`src/rtl/shift_arb_pkg.sv`:
```
// Shared types for the shift arbiter slice.
//   shift_op_e  : shifter opcodes. 011 and 111 also decode as ROR/ROL.
//   arb_state_e : occupancy of the one-deep response register.
//   rsp_flags_t : status flags carried with each captured result.
//   wrap_inc    : index + 1 modulo n, used for the round-robin pointer.
package shift_arb_pkg;

  typedef enum logic [2:0] {
    OP_LSR = 3'b000,
    OP_ASR = 3'b001,
    OP_ROR = 3'b010,
    OP_LSL = 3'b100,
    OP_ASL = 3'b101,
    OP_ROL = 3'b110
  } shift_op_e;

  typedef enum logic {
    EMPTY = 1'b0,
    FULL  = 1'b1
  } arb_state_e;

  typedef struct packed {
    logic zf;
    logic vf;
  } rsp_flags_t;

  function automatic int wrap_inc(input int idx, input int n);
    return (idx + 1 >= n) ? 0 : idx + 1;
  endfunction

endpackage

```
`src/rtl/barrelshifter.sv`:
```
// Combinational barrel shifter with zero and overflow flags.
//   x_in  : operand
//   s_in  : shift amount, 0 .. D_SIZE-1
//   op_in : op[2] = left, op[1] = rotate, op[0] = arithmetic
//   y_out : result; zf_out : result is zero
//   vf_out: ASL only, a bit shifted out of the magnitude differs from the sign
module barrelshifter #(
  parameter int D_SIZE = 32
) (
  input  logic [D_SIZE-1:0]         x_in,
  input  logic [$clog2(D_SIZE)-1:0] s_in,
  input  logic [2:0]                op_in,
  output logic [D_SIZE-1:0]         y_out,
  output logic                      zf_out,
  output logic                      vf_out
);

  logic [D_SIZE-1:0] shl;
  logic [D_SIZE-1:0] rot_l;
  logic [D_SIZE-1:0] rot_r;

  always_comb begin
    shl   = x_in << s_in;
    // Rotates come out of a doubled copy of the operand.
    rot_r = D_SIZE'({x_in, x_in} >> s_in);
    rot_l = D_SIZE'(({x_in, x_in} << s_in) >> D_SIZE);
    y_out  = '0;
    vf_out = 1'b0;
    if (op_in[1]) begin
      y_out = op_in[2] ? rot_l : rot_r;
    end else if (!op_in[2]) begin
      y_out = op_in[0] ? $unsigned($signed(x_in) >>> s_in) : (x_in >> s_in);
    end else if (!op_in[0]) begin
      y_out = shl;
    end else begin
      // ASL keeps the sign bit; bits x[D-2 : D-1-s] leave the magnitude field.
      y_out = {x_in[D_SIZE-1], shl[D_SIZE-2:0]};
      for (int i = 0; i < D_SIZE - 1; i++) begin
        if ((i + int'(s_in) >= D_SIZE - 1) && (x_in[i] != x_in[D_SIZE-1])) begin
          vf_out = 1'b1;
        end
      end
    end
    zf_out = (y_out == '0);
  end

endmodule

```
`src/rtl/rr_arbiter.sv`:
```
// Combinational round-robin pick: first asserted request at or above ptr_in,
// wrapping modulo N_REQ.
//   req_in    : request vector
//   ptr_in    : search start index
//   grant_out : one-hot grant (zero when nothing requests)
//   idx_out   : index of the granted request
//   any_out   : some request is present
module rr_arbiter
  import shift_arb_pkg::*;
#(
  parameter int N_REQ = 4
) (
  input  logic [N_REQ-1:0]         req_in,
  input  logic [$clog2(N_REQ)-1:0] ptr_in,
  output logic [N_REQ-1:0]         grant_out,
  output logic [$clog2(N_REQ)-1:0] idx_out,
  output logic                     any_out
);

  localparam int IW = $clog2(N_REQ);

  int            cand_i;
  logic [IW-1:0] cand;

  always_comb begin
    grant_out = '0;
    idx_out   = '0;
    any_out   = 1'b0;
    cand_i    = 0;
    cand      = '0;
    for (int k = 0; k < N_REQ; k++) begin
      cand_i = int'(ptr_in) + k;
      if (cand_i >= N_REQ) cand_i = cand_i - N_REQ;
      cand = IW'(cand_i);
      if (!any_out && req_in[cand]) begin
        any_out         = 1'b1;
        grant_out[cand] = 1'b1;
        idx_out         = cand;
      end
    end
  end

endmodule

```
`src/rtl/shift_arbiter.sv`:
```
// Round-robin arbiter sharing one barrelshifter among N_REQ requesters,
// with a one-deep valid/ready result register.
//   clk_in, rst_in          : clock, synchronous active-high reset
//   req_valid_in/ready_out  : per-requester handshake (ready is one-hot or zero)
//   req_x_in/s_in/op_in     : packed per-requester payloads
//   rsp_valid_out/ready_in  : result handshake
//   rsp_id_out/y_out/zf_out/vf_out : captured result and owner
// Optional: SHIFT_ARB_PERF_EN adds xfer_cnt_out and stall_cnt_out counters.
module shift_arbiter
  import shift_arb_pkg::*;
#(
  parameter int D_SIZE = 32,
  parameter int N_REQ  = 4
) (
  input  logic                             clk_in,
  input  logic                             rst_in,
  input  logic [N_REQ-1:0]                 req_valid_in,
  output logic [N_REQ-1:0]                 req_ready_out,
  input  logic [N_REQ*D_SIZE-1:0]          req_x_in,
  input  logic [N_REQ*$clog2(D_SIZE)-1:0]  req_s_in,
  input  logic [N_REQ*3-1:0]               req_op_in,
  output logic                             rsp_valid_out,
  input  logic                             rsp_ready_in,
  output logic [$clog2(N_REQ)-1:0]         rsp_id_out,
  output logic [D_SIZE-1:0]                rsp_y_out,
  output logic                             rsp_zf_out,
`ifdef SHIFT_ARB_PERF_EN
  output logic [31:0]                      xfer_cnt_out,
  output logic [31:0]                      stall_cnt_out,
`endif
  output logic                             rsp_vf_out
);

  localparam int SW = $clog2(D_SIZE);
  localparam int IW = $clog2(N_REQ);

  arb_state_e        state_q, state_d;
  logic [IW-1:0]     ptr_q, ptr_d;
  logic [IW-1:0]     rsp_id_q, rsp_id_d;
  logic [D_SIZE-1:0] rsp_y_q, rsp_y_d;
  rsp_flags_t        rsp_flags_q, rsp_flags_d;

  logic [N_REQ-1:0]  gnt_oh;
  logic [IW-1:0]     gnt_idx;
  logic              gnt_any;
  logic              accept;
  logic              grant_fire;

  logic [D_SIZE-1:0] sh_x, sh_y;
  logic [SW-1:0]     sh_s;
  logic [2:0]        sh_op;
  logic              sh_zf, sh_vf;

  rr_arbiter #(.N_REQ(N_REQ)) u_rr (
    .req_in    (req_valid_in),
    .ptr_in    (ptr_q),
    .grant_out (gnt_oh),
    .idx_out   (gnt_idx),
    .any_out   (gnt_any)
  );

  // Payload mux with constant slice indices.
  always_comb begin
    sh_x  = '0;
    sh_s  = '0;
    sh_op = '0;
    for (int i = 0; i < N_REQ; i++) begin
      if (gnt_idx == IW'(i)) begin
        sh_x  = req_x_in[i*D_SIZE +: D_SIZE];
        sh_s  = req_s_in[i*SW +: SW];
        sh_op = req_op_in[i*3 +: 3];
      end
    end
  end

  barrelshifter #(.D_SIZE(D_SIZE)) u_shifter (
    .x_in   (sh_x),
    .s_in   (sh_s),
    .op_in  (sh_op),
    .y_out  (sh_y),
    .zf_out (sh_zf),
    .vf_out (sh_vf)
  );

  // A full register that is being drained can be refilled in the same cycle.
  assign accept        = !rst_in && ((state_q == EMPTY) || rsp_ready_in);
  assign grant_fire    = accept && gnt_any;
  assign req_ready_out = accept ? gnt_oh : '0;

  always_comb begin
    state_d     = state_q;
    ptr_d       = ptr_q;
    rsp_id_d    = rsp_id_q;
    rsp_y_d     = rsp_y_q;
    rsp_flags_d = rsp_flags_q;
    if (grant_fire) begin
      state_d        = FULL;
      ptr_d          = IW'(wrap_inc(int'(gnt_idx), N_REQ));
      rsp_id_d       = gnt_idx;
      rsp_y_d        = sh_y;
      rsp_flags_d.zf = sh_zf;
      rsp_flags_d.vf = sh_vf;
    end else if ((state_q == FULL) && rsp_ready_in) begin
      state_d = EMPTY;
    end
  end

  always_ff @(posedge clk_in) begin
    if (rst_in) begin
      state_q     <= EMPTY;
      ptr_q       <= '0;
      rsp_id_q    <= '0;
      rsp_y_q     <= '0;
      rsp_flags_q <= '0;
    end else begin
      state_q     <= state_d;
      ptr_q       <= ptr_d;
      rsp_id_q    <= rsp_id_d;
      rsp_y_q     <= rsp_y_d;
      rsp_flags_q <= rsp_flags_d;
    end
  end

  assign rsp_valid_out = (state_q == FULL);
  assign rsp_id_out    = rsp_id_q;
  assign rsp_y_out     = rsp_y_q;
  assign rsp_zf_out    = rsp_flags_q.zf;
  assign rsp_vf_out    = rsp_flags_q.vf;

`ifdef SHIFT_ARB_PERF_EN
  logic [31:0] xfer_cnt_q, xfer_cnt_d;
  logic [31:0] stall_cnt_q, stall_cnt_d;

  always_comb begin
    xfer_cnt_d  = xfer_cnt_q;
    stall_cnt_d = stall_cnt_q;
    if (state_q == FULL) begin
      if (rsp_ready_in) xfer_cnt_d  = xfer_cnt_q + 32'd1;
      else              stall_cnt_d = stall_cnt_q + 32'd1;
    end
  end

  always_ff @(posedge clk_in) begin
    if (rst_in) begin
      xfer_cnt_q  <= '0;
      stall_cnt_q <= '0;
    end else begin
      xfer_cnt_q  <= xfer_cnt_d;
      stall_cnt_q <= stall_cnt_d;
    end
  end

  assign xfer_cnt_out  = xfer_cnt_q;
  assign stall_cnt_out = stall_cnt_q;
`endif

endmodule
```
`config.mk`:
```
export PLATFORM = ihp-sg13g2
export DESIGN_NAME = shift_arbiter
export DESIGN_NICKNAME = d
export VERILOG_FILES = /design/src/rtl/shift_arb_pkg.sv /design/src/rtl/barrelshifter.sv /design/src/rtl/rr_arbiter.sv /design/src/rtl/shift_arbiter.sv
export SDC_FILE = /design/constraint.sdc
export NUM_CORES = 1
export LEC_CHECK = 0
export BUFFER_PORTS_ARGS = -buffer_cell sg13g2_buf_2
export CAP_MARGIN = 20
export CORE_UTILIZATION = 45
export DETAILED_ROUTE_END_ITERATION = 8
export PLACE_DENSITY_LB_ADDON = 0.15
export SLEW_MARGIN = 25
export SYNTH_ARGS = -nofsm -noshare
export SYNTH_HDL_FRONTEND = slang
export SYNTH_SLANG_ARGS = --single-unit
```
`constraint.sdc`:
```
create_clock -name clk_in -period 6.6 [get_ports clk_in]
set_clock_uncertainty 0.2 [all_clocks]
set_input_delay 0.66 -clock clk_in [delete_from_list [all_inputs] [get_ports clk_in]]
set_output_delay 0.66 -clock clk_in [all_outputs]
set_load 0.005 [all_outputs]
```
* Word-level counts from Yosys, hierarchy flattened
Cells that the tools add are included.
Cells by class: reduce and logical (&&, ||, !) cells 49, add/sub/neg operators 38, magnitude comparators 44, shift operators 5, equality and inequality tests 34, bitwise gates (word level) 4, muxes and demuxes 87
Operators with widths (count):
- $ge 32x6->1 const B | 30
- $mux 32 | 9
- $add 5x5->6 const A | 15
- $shl 64x5->64 | 1
- $shr 64x5->32 | 1
- $add 4x5->6 const A | 8
- $mux 1 | 48
- $logic_and 1x1->1 | 41
- $logic_not 32->1 | 1
- $shl 32x5->32 | 1
- $shr 32x5->32 | 1
- $sshr 32x5->32 | 1
- $ne 1x1->1 | 31
- $add 3x5->6 const A | 4
- $mux 4 | 5
- $mux 5 | 4
- $mux 2 | 9
- $add 2x5->6 const A | 2
- $ge 3x3->1 const B | 4
- $lt 2x3->1 const B | 4
- $mux 3 | 4
- $or 4x4->4 | 3
- $bmux 1 s2 | 4
- $demux 1 s2 | 4
- other kinds (14) | 26
Word-level totals: input port bits 167, bits in registers 39, logic and storage cells 267, output and inout port bits 41

* Depth between registers and ports, before layout
Gate-level depths: netlist of run 1.
depth after elaboration 55, mapped depth 21, depth with buffers taken out 13

* By module
A second synthesis of run 1 with hierarchy kept.
Second synthesis, totals: cells, all modules 1208, area total of the unflattened synthesis 17991.6 um^2
Modules (own cells, without submodules):
- barrelshifter | cells an instance 990, area an instance 12894.9 um^2, times used 1, sequential area each 0.0 um^2
- shift_arbiter | cells an instance 186, area an instance 4784.6 um^2, times used 1, sequential area each 1910.6 um^2
- rr_arbiter | cells an instance 32, area an instance 312.1 um^2, times used 1, sequential area each 0.0 um^2

* Least setup slack after synthesis of run 1
Ideal clock, no wire load.
path type in2reg, start point input port req_valid_in[3], end point register rsp_flags_q, in the netlist rsp_zf_out, data arrival time 2727 ps, setup slack 3544 ps, buffers on the path 5, cell stages on the path 17, setup time 129 ps, required time 6271 ps, cell sequence buf_8 > nand2b_1 > nand3_1 > a21o_1 > buf_8 > buf_16 > mux4_1 > buf_4 > buf_2 > mux4_1 > mux2_1 > mux2_1 > nand3_1 > nand4_1 > nor4_1 > nand4_1 > o21ai_1
Between the ends: cells in the longest elaborated chain, start to end 22, elaborated cells on any way between the ends 50, those cells by class eq/ne: 3; shift: 5; mux: 33; reduce/logical: 9
RTL lines:
- start, declared | line shift_arbiter.sv:17 | input logic [N_REQ-1:0] req_valid_in,
- $bmux 1 s2 | line rr_arbiter.sv:35 | if (!any_out && req_in[cand]) begin
- $mux 1 (not written as such) | line rr_arbiter.sv:35
- $mux 1 | line rr_arbiter.sv:35
- $logic_not 1->1 | line rr_arbiter.sv:35
- $logic_and 1x1->1 | line rr_arbiter.sv:35
- $mux 1 | line rr_arbiter.sv:35
- $logic_not 1->1 | line rr_arbiter.sv:35
- $logic_and 1x1->1 | line rr_arbiter.sv:35
- [... 3 more ...]
- $mux 2 | line rr_arbiter.sv:35
- $logic_not 2->1 | line shift_arbiter.sv:68 | if (gnt_idx == IW'(i)) begin
- $mux 32 or $mux 5 (tied branches) (4 in series) | line shift_arbiter.sv:68
- $shr 32x5->32 (tied with other cells) | line barrelshifter.sv:32 | y_out = op_in[0] ? $unsigned($signed(x_in) >>> s_in) : (x_in >> s_in);
- $mux 32, on equally long branches | line barrelshifter.sv:32, barrelshifter.sv:33
- $mux 32 | line barrelshifter.sv:31 | end else if (!op_in[2]) begin
- $mux 32 | line barrelshifter.sv:29 | if (op_in[1]) begin
- $logic_not 32->1 | line barrelshifter.sv:44 | zf_out = (y_out == '0);
- end signal, assigned | line shift_arbiter.sv:120 | rsp_flags_q <= rsp_flags_d;
- end, declared | line shift_arbiter.sv:41 | rsp_flags_t rsp_flags_q, rsp_flags_d;
Parallel ways exist; a longest one is shown, timed or not. The select of a mux whose other input is x is not followed. A chain may end at the register's enable or synchronous reset.

* Worst setup path after layout of run 1
start point input port req_valid_in[1], end point register rsp_flags_q, in the netlist rsp_zf_out
The elaborated chain is that of the path after synthesis.

==> results of run 1 <==
worst min path at each step:
stage / from / endpoint / slack, ns
final: rsp_y_out[24]$_SDFFE_PP0P_ / rsp_y_out[24]$_SDFFE_PP0P_ / 0.09
after global placement: rsp_y_out[13]$_SDFFE_PP0P_ / rsp_y_out[13]$_SDFFE_PP0P_ / 0.09
after detailed placement: rsp_y_out[24]$_SDFFE_PP0P_ / rsp_y_out[24]$_SDFFE_PP0P_ / 0.09
after global routing: rsp_y_out[13]$_SDFFE_PP0P_ / rsp_y_out[13]$_SDFFE_PP0P_ / 0.11
after floorplan: rsp_zf_out$_SDFFE_PP0P_ / rsp_zf_out$_SDFFE_PP0P_ / 0.07
after CTS: rsp_y_out[24]$_SDFFE_PP0P_ / rsp_y_out[24]$_SDFFE_PP0P_ / 0.1
tightest hold or removal path, stage by stage, from the launching register on:
cell and delay [ns]:
dfrbpq_1 0.17, nand3b_1 0.05, o21ai_1 0.04
layout make-up:
class	instances	area share, %
multi-input cells	933	69.92
repair buffers	364	15.17
flip-flops and latches	39	9.605
inverters	102	2.791
tie cells	39	1.423
clock buffers	9	1.067
clock inverters	1	0.02736
cells by family after synthesis:
logic type | after synthesis | synth area share (%)
buffers and inverters | 278 | 15.85
AND/OR/NAND/NOR | 397 | 18.74
other | 1 | 0.03860
multiplexers | 268 | 40.29
XOR/XNOR | 11 | 0.8491
flip-flops | 39 | 10.16
AO/OA/AOI/OAI | 257 | 14.07
per-layer routing:
layer   global-route usage (%)  part of all wire, %  up-vias  wire [µm]
Metal3                   20.84                   46      620      26390
Metal1                       -                    -     5183          -
Metal4                   1.150                  8.5        9       4865
Metal2                   30.19                   45     5127      25730
Metal5                       0                 0.12        -         71
sequential cells by signal (all words and copies together) (netlist names):
register	count
ptr_q	2
rsp_zf_out	1
rsp_valid_out	1
rsp_vf_out	1
rsp_y_out	32
rsp_id_out	2
cell usage in the layout, fill, tap and decap left out, types with 2 or more instances in the layout:
| cell type | n |
|---|---|
| nor3_1 | 25 |
| nor4_1 | 11 |
| tiehi | 39 |
| nor2b_1 | 11 |
| nand2b_2 | 2 |
| a221oi_1 | 29 |
| buf_1 | 157 |
| nand2_1 | 75 |
| a21oi_1 | 65 |
| xnor2_1 | 10 |
| a22oi_1 | 49 |
| or2_1 | 8 |
| and4_1 | 5 |
| nand4_1 | 12 |
| buf_2 | 207 |
| o21ai_1 | 96 |
| and3_1 | 7 |
| mux4_1 | 136 |
| nand3b_1 | 24 |
| nand2b_1 | 36 |
| or4_1 | 3 |
| inv_1 | 103 |
| nor2_1 | 104 |
| dfrbpq_1 | 39 |
| buf_8 | 9 |
| or3_1 | 2 |
| mux2_1 | 132 |
| nor2_2 | 3 |
| and2_1 | 20 |
| a21o_1 | 16 |
| a21oi_2 | 2 |
| nand3_1 | 45 |
metrics by stage:
stage,setup WS (ns),instances
3_3_place_gp,1.859,1477
6_report,1.945,1487
2_1_floorplan,3.544,1289
3_5_place_dp,1.785,1477
5_1_grt,1.641,1487
4_1_cts,1.952,1487
power by group through the flow:
stage | logic [mW] | clock network, mW | registers (mW)
6_report | 2.53 | 0.163 | 0.466
5_1_grt | 2.68 | 0.176 | 0.473
4_1_cts | 2.47 | 0.167 | 0.468
3_5_place_dp | 2.47 | 0 | 0.470
3_3_place_gp | 2.47 | 0 | 0.470
2_1_floorplan | 1.94 | 0 | 0.464
==> run metrics, run 1 <==
Mapped Area=18810 µm²; worst-margin pin slew=0.5579 ns; Synth area leaders=mux4_1 28%, mux2_1 13%, dfrbpq_1 10%, o21ai_1 4.6%, nor2_1 4.0%; Synth area leader=mux4_1; Max-Cap Viols=0; Seq/Total Area, Yosys=10.16%; clock sink count=39; CTS buffer count=9; TAP cells=0; Die Height=239.4 µm; final hold slack=roughly 0.091 ns; Critical R2R Launch=ptr_q[0]$_SDFFE_PP0P_; Worst EP required=between 6 and 7 ns; via count=about 11000; DRC violations left=0; CTS clk-pin slew, worst paths=roughly 0.030 ns; final net count=1655; post-synth cell types=39; CP dominant cell by count=buf_1; Yosys reg bits=39; Power Dens Cells=158.9 nW/µm²; gpl congestion=about 0.63; register area=about 1900 µm²; startpoint types=primary input; outcome=complete, no violations; Core ar.=40870 µm²; part of the power in registers=14.7%; Switching Share=47.83%; DR pass1 iterations=5; critical path endpoint category=flop; WL per Instance=38.37 µm; cell with the most instances after synthesis=mux4_1; fillers=between 2000 and 3000; die width=239.4 µm; static leakage=1393 nW; initial antenna violation count=0; worst reg2reg endpoint=rsp_zf_out$_SDFFE_PP0P_; vias in the first global route=11040; first-pass GRT wire length=~84 mm; postcts setup bufs=0; setup slack, reg-to-reg=2.30 ns; Routed WL=57.06 mm; dpl hpwl=48.52 mm; Worst Setup EP=rsp_zf_out$_SDFFE_PP0P_; Avg Vias per Cell=7.356; CP startpoint=req_valid_in[1]; Post-DP Area=19670 µm²; grt ovf=0; final hold violation count=0; Critical Path Slowest Stage Cell=buf_1; Rows=53; pins over their fanout limit=0; CTS root buf=buf_8; CP cell instances=buf_2 > nand2b_1 > a21o_1 > a21oi_2 > buf_1 > buf_1 > buf_1 > buf_1 > mux4_1 > buf_1 > buf_1 > buf_1 > buf_1 > nand2_1 > nor3_1 > nor3_1 > a221oi_1 > nand2_1 > nor3_2 > nand4_1 > o21ai_1; Iteration-0 DRC Markers=1024; clock tree buffer depth=2; DIE AREA=57330 µm²; Post-synth top cells=136 x mux4_1, 132 x mux2_1, 104 x nor2_1, 102 x inv_1, 96 x o21ai_1; Max Slew Vio Count=0; Post-CTS Hold Fix Bufs=0; hold-critical path depth=2; GRT Total Usage=12.78%; post-layout min period=4.655 ns; # diodes=0; CP max stage delay=0.37 ns; switching power=between 1.5 and 2 mW; CTS resizes=0; clock latency on the worst-skew pair=0.17 ns; Final Power=between 3 and 4 mW; Final ANT Viol Nets=0; area grow syn2layout=5.770%; Slew headroom=between 70 and 80%; Starting Density=between 40% and 50%; Worst EP arrival=4.49 ns; ys flop type=dfrbpq_1; fin crit share=70.53%; crit-path leading delay family=buffers and inverters; R2R depth=20; peak supply drop=1807 µV; Final TNS setup=0 ns; Synthesis Warnings=1; Setup Crit Path Kind=primary input to flop; footprint of the multi-input gates=13910 µm²; cell area after layout=19890 µm²; final setup fails=0; CTS tree=built; Worst Hold Class=flop to flop; FMAX=214.8 MHz; Crit path depth=21; fraction of layout cells with a size suffix above 1=15.27%; power share of the clock group=roughly 5.2%; internal power=about 1.6 mW; Cells after Synth=1251; Ports=between 200 and 250; # H-tree levels=3; RSZ-0062 raised after global routing=no; fin util=48.67%; Comb power frac=80.1%; Critical Path Fanout Max=8; port buffer count=just over 200; Avg Inst Size Synth=15.03 µm²; Buf/Inv on CP=9; largest net degree at the start of global routing=9; Synth top area share=27.56%
Power figures use the tool's default switching activity.
==> inputs of run 2 (changes only) <==
==> constraint.sdc (replaced) <==
create_clock -name clk_in -period 4.4 [get_ports clk_in]
set_clock_uncertainty 0.2 [all_clocks]
set_input_delay 0.44 -clock clk_in [delete_from_list [all_inputs] [get_ports clk_in]]
set_output_delay 0.44 -clock clk_in [all_outputs]
set_load 0.005 [all_outputs]
==> run 2 against run 1 <==
Global-route usage grew 0.22 points. Cell count increased by 0.87%. Critical path type unchanged. Flip-flop and latch count stayed put. Non-clock buffer count up 13.
==> run metrics, run 2 (synthesized netlist as in run 1, its figures left out) <==
outcome=complete, no violations; Ports=between 200 and 250; Critical Path Fanout Max=8; Max Slew Vio Count=0; setup slack, reg-to-reg=0.72 ns; Setup WS post-layout=0.5967 ns; fin crit share=86.44%; RSZ-0062 raised after global routing=no; WL per Instance=38.81 µm; Setup Crit Path Kind=primary input to flop; Iteration-0 DRC Markers=1066; pins over their fanout limit=0; most frequent cells in the layout=231 x buf_2, 144 x buf_1, 136 x mux4_1, 132 x mux2_1, 104 x nor2_1; Post-CTS Hold Fix Bufs=0; Final TNS setup=0 ns; peak supply drop=2504 µV; cell area after layout=around 20000 µm²; dpl hpwl=49.58 mm; Slew headroom=77.23%; DR pass1 iterations=5; Die Height=239.4 µm; Avg Vias per Cell=7.364; FMAX=roughly 260 MHz; Max-Cap Viols=0; hold-critical path depth=2; initial antenna violation count=0; post-layout min period=3.803 ns; Critical R2R Launch=ptr_q[0]$_SDFFE_PP0P_; clock tree buffer depth=2; Power Dens Cells=238.2 nW/µm²; R2R depth=18; port buffer count=207; DIE AREA=57330 µm²; power share of the clock group=5.1%; Setup Slack @ Placement=0.4646 ns; Post-DP Area=19840 µm²; CTS resizes=0; grt ovf=0; part of the power in registers=14.7%; hold path endpoint=rsp_y_out[20]$_SDFFE_PP0P_; final non-filler cell total=1500; Switching Share=47.85%; final hold slack=between 0.09 and 0.1 ns; static leakage=1390 nW; Comb power frac=80.2%; vias in the first global route=about 11000; final hold violation count=0; CTS buffer count=9; switching power=2.286 mW; Worst Hold Class=flop to flop; largest net degree at the start of global routing=9; Starting Density=46.02%; startpoint types=primary input; # H-tree levels=3; Worst Hold Launch=rsp_y_out[20]$_SDFFE_PP0P_; worst reg2reg endpoint=rsp_zf_out$_SDFFE_PP0P_; clock sink count=39; Largest register FFs=32; clock latency on the worst-skew pair=0.17 ns; critical path endpoint category=flop; first-pass GRT wire length=approximately 85 mm; final setup fails=0; fin util=49.07%; area grow syn2layout=6.628%; die width=239.4 µm; gpl congestion=0.6303; internal power=about 2.5 mW; TAP cells=0; worst-margin pin slew=roughly 0.57 ns; final net count=1668; GRT Total Usage=13.00%; fraction of layout cells with a size suffix above 1=16.87%; DRC violations left=0; Final Power=4.777 mW; via count=11050; CTS root buf=buf_8; Rows=53; CTS tree=built; Core ar.=40870 µm²; # diodes=0; CTS clk-pin slew, worst paths=0.03 ns; Placed Instances=1490; Final ANT Viol Nets=0; postcts setup bufs=0; commonest non-fill, non-tap cell in the layout=buf_2; Worst EP required=4.24 ns; Worst EP arrival=3.64 ns; Routed WL=around 58 mm
==> run 2: worst max-delay path by stage <==
stage	startpoint	to	cells past startpoint
after floorplan	req_valid_in[3]	rsp_zf_out$_SDFFE_PP0P_	17
after detailed placement	req_valid_in[1]	rsp_zf_out$_SDFFE_PP0P_	19
after global routing	req_valid_in[3]	rsp_zf_out$_SDFFE_PP0P_	19
after CTS	req_valid_in[1]	rsp_zf_out$_SDFFE_PP0P_	19
after global placement	req_valid_in[3]	rsp_zf_out$_SDFFE_PP0P_	19
final	req_valid_in[1]	rsp_zf_out$_SDFFE_PP0P_	19
==> run 2: cell type report <==
cell class                      count  area (µm²)
Fill cell                        2513       20820
Multi-Input combinational cell    933       13910
Timing Repair Buffer              377        3179
Sequential cell                    39        1911
Inverter                          102       555.2
Tie cell                           39       283.0
Clock buffer                        9       212.3
Clock inverter                      1       5.443
==> run 2: power by group through the flow <==
stage | clock network, mW | logic, mW | registers (mW)
finish | 0.244 | 3.83 | 0.701
global route | 0.260 | 4.06 | 0.712
CTS | 0.249 | 3.74 | 0.703
detailed placement | 0 | 3.73 | 0.707
global placement | 0 | 3.73 | 0.706
floorplan | 0 | 2.91 | 0.695
==> run 2: metal layers <==
metal,up-vias,wire [µm],global-route usage [%]
Metal5,-,125,0
Metal4,15,5207,1.501
Metal3,590,26810,21.31
Metal2,5236,26070,30.26
Metal1,5205,-,-
==> run 2: worst max-delay path, cell delays in order <==
cell      delay (ns)
buf_2           0.07
nand2b_1        0.10
nand3b_1        0.06
a21o_1          0.28
buf_1           0.27
buf_2           0.21
buf_1           0.22
mux4_1          0.28
buf_1           0.25
buf_1           0.25
buf_1           0.18
nor2_1          0.06
a22oi_1         0.09
nand4_1         0.13
a22oi_1         0.20
nand3b_1        0.14
nor4_2          0.14
nand4_1         0.14
o21ai_1         0.11
==> inputs of run 3 (changes only) <==
--- a/config.mk
+++ b/config.mk
@@ -5,10 +5,11 @@
 export SDC_FILE = /design/constraint.sdc
 export NUM_CORES = 1
 export LEC_CHECK = 0
-export BUFFER_PORTS_ARGS = -buffer_cell sg13g2_buf_2
+export BUFFER_PORTS_ARGS = -buffer_cell sg13g2_buf_1
 export CAP_MARGIN = 20
 export CORE_UTILIZATION = 45
 export DETAILED_ROUTE_END_ITERATION = 8
+export MAX_ROUTING_LAYER = Metal4
 export PLACE_DENSITY_LB_ADDON = 0.15
 export SLEW_MARGIN = 25
 export SYNTH_ARGS = -nofsm -noshare
==> run 3 against run 2 <==
Fmax grew 1.6%. Largest power group unchanged. Critical endpoint unchanged. Critical path depth shrank 2. Sequential power is essentially flat. Flip-flop and latch count is the same.
==> run metrics, run 3 (synthesized netlist as in run 1, its figures left out) <==
outcome=complete, no violations; DIE AREA=57330 µm²; Critical Path Fanout Max=8; peak supply drop=3645 µV; final net count=1667; GRT Total Usage=17.77%; pins over their fanout limit=0; DRC violations left=0; Buf/Inv on CP=6; Power Dens Cells=roughly 240 nW/µm²; largest net degree at the start of global routing=9; startpoint types=primary input; clock latency on the worst-skew pair=between 0.15 and 0.2 ns; CTS tree=built; area grow syn2layout=4.544%; clock sink count=39; first-pass GRT wire length=around 84 mm; Final TNS setup=0 ns; Core ar.=40870 µm²; fin util=48.11%; Max-Cap Viols=0; Worst EP arrival=~3.6 ns; postcts setup bufs=0; # diodes=0; vias in the first global route=10920; Worst Hold Class=flop to flop; via count=10920; TAP cells=0; post-layout min period=3.745 ns; crit-path leading delay family=buffers and inverters; gpl congestion=0.7957; dpl hpwl=49.60 mm; Setup WS post-layout=0.6549 ns; Final ANT Viol Nets=0; Rows=53; DR pass1 iterations=5; fillers=2571; Setup Crit Path Kind=primary input to flop; CP cell instances=buf_1 > nand2b_1 > a21o_1 > a21oi_2 > buf_2 > buf_2 > mux4_1 > buf_1 > buf_1 > buf_1 > mux2_1 > mux2_1 > nand3_1 > nand4_1 > nor4_1 > nand4_1 > o21ai_1; CTS buffer count=9; commonest non-fill, non-tap cell in the layout=buf_1; fin crit share=around 85%; die width=239.4 µm; static leakage=roughly 1400 nW; critical path endpoint category=flop; grt ovf=0; cell area after layout=19660 µm²; most frequent cells in the layout=350 x buf_1, 136 x mux4_1, 132 x mux2_1, 104 x nor2_1, 103 x inv_1; final hold violation count=0; clock tree buffer depth=2; RSZ-0062 raised after global routing=no; Routed WL=~57 mm; Avg Vias per Cell=between 7 and 8; worst-margin pin slew=0.5897 ns; Slew headroom=76.48%; WL per Instance=38.16 µm; fraction of layout cells with a size suffix above 1=under 10%; FMAX=roughly 270 MHz; Critical Path Slowest Stage Cell=mux4_1; Setup Slack @ Placement=0.4701 ns; Starting Density=between 40% and 50%; final setup fails=0; final hold slack=0.09181 ns; port buffer count=207; CTS root buf=buf_8; CP dominant cell by count=buf_1; CTS clk-pin slew, worst paths=0.03 ns; CP max stage delay=0.32 ns; Ports=208; initial antenna violation count=0; Post-DP Area=between 15000 and 20000 µm²; # H-tree levels=3; Worst EP required=4.24 ns; Iteration-0 DRC Markers=slightly above 1000; Max Slew Vio Count=0; Largest register FFs=32; Die Height=between 200 and 250 µm; CTS resizes=0; Post-CTS Hold Fix Bufs=0
==> run 3: changes by cell type in the layout (fill, tap and decap cells not counted) <==
cell | previous run | this run
buf_2 | 231 | 24
buf_1 | 144 | 350
buf_8 | 10 | 9
buf_4 | 1 | 2
==> run 3: worst reg2reg max path, stage delays in order, from the launching register on <==
cell      delay, ns
dfrbpq_1       0.20
nand2b_2       0.13
nor2b_2        0.10
a21oi_2        0.26
buf_2          0.26
buf_2          0.23
mux4_1         0.32
buf_1          0.23
buf_1          0.21
buf_1          0.24
mux2_1         0.22
mux2_1         0.12
nand3_1        0.04
nand4_1        0.15
nor4_1         0.27
nand4_1        0.18
o21ai_1        0.11
==> run 3: final cells by class <==
type,instances,area (µm²),area share (%)
clock buffer,9,212.3,1.080
timing repair buffer,376,2787,14.18
sequential,39,1911,9.718
inverter,102,555.2,2.824
tie,39,283.0,1.440
clock inverter,1,5.443,0.02769
multi-input combinational,933,13910,70.74
==> run 3: where the power goes <==
group	switching, mW	internal, mW
Clock	0.0897	0.151
Combinational	2.14	1.64
Sequential	0.0427	0.655
Total	2.27	2.45
==> run 3: stage by stage <==
step	power [mW]	std cells
3_3_place_gp	4.394	1489
2_1_floorplan	3.603	1289
3_5_place_dp	4.395	1489
4_1_cts	4.644	1499
6_report	4.721	1499
5_1_grt	4.973	1499
==> run 3: layer usage <==
layer / routed length [µm] / track usage, % / vias up
Metal5: 0 / - / -
Metal1: - / - / 5204
Metal4: 4865 / 1.356 / 0
Metal2: 26270 / 30.90 / 5103
Metal3: 26070 / 20.32 / 615
==> run 3: final timing paths <==
check	slack [ns]	startpoint	to	cells past startpoint
max	0.65	req_valid_in[1]	rsp_zf_out$_SDFFE_PP0P_	17
min	0.09	rsp_y_out[0]$_SDFFE_PP0P_	rsp_y_out[0]$_SDFFE_PP0P_	2
max reg2reg	0.81	ptr_q[0]$_SDFFE_PP0P_	rsp_zf_out$_SDFFE_PP0P_	16
min reg2reg	0.09	rsp_y_out[0]$_SDFFE_PP0P_	rsp_y_out[0]$_SDFFE_PP0P_	2
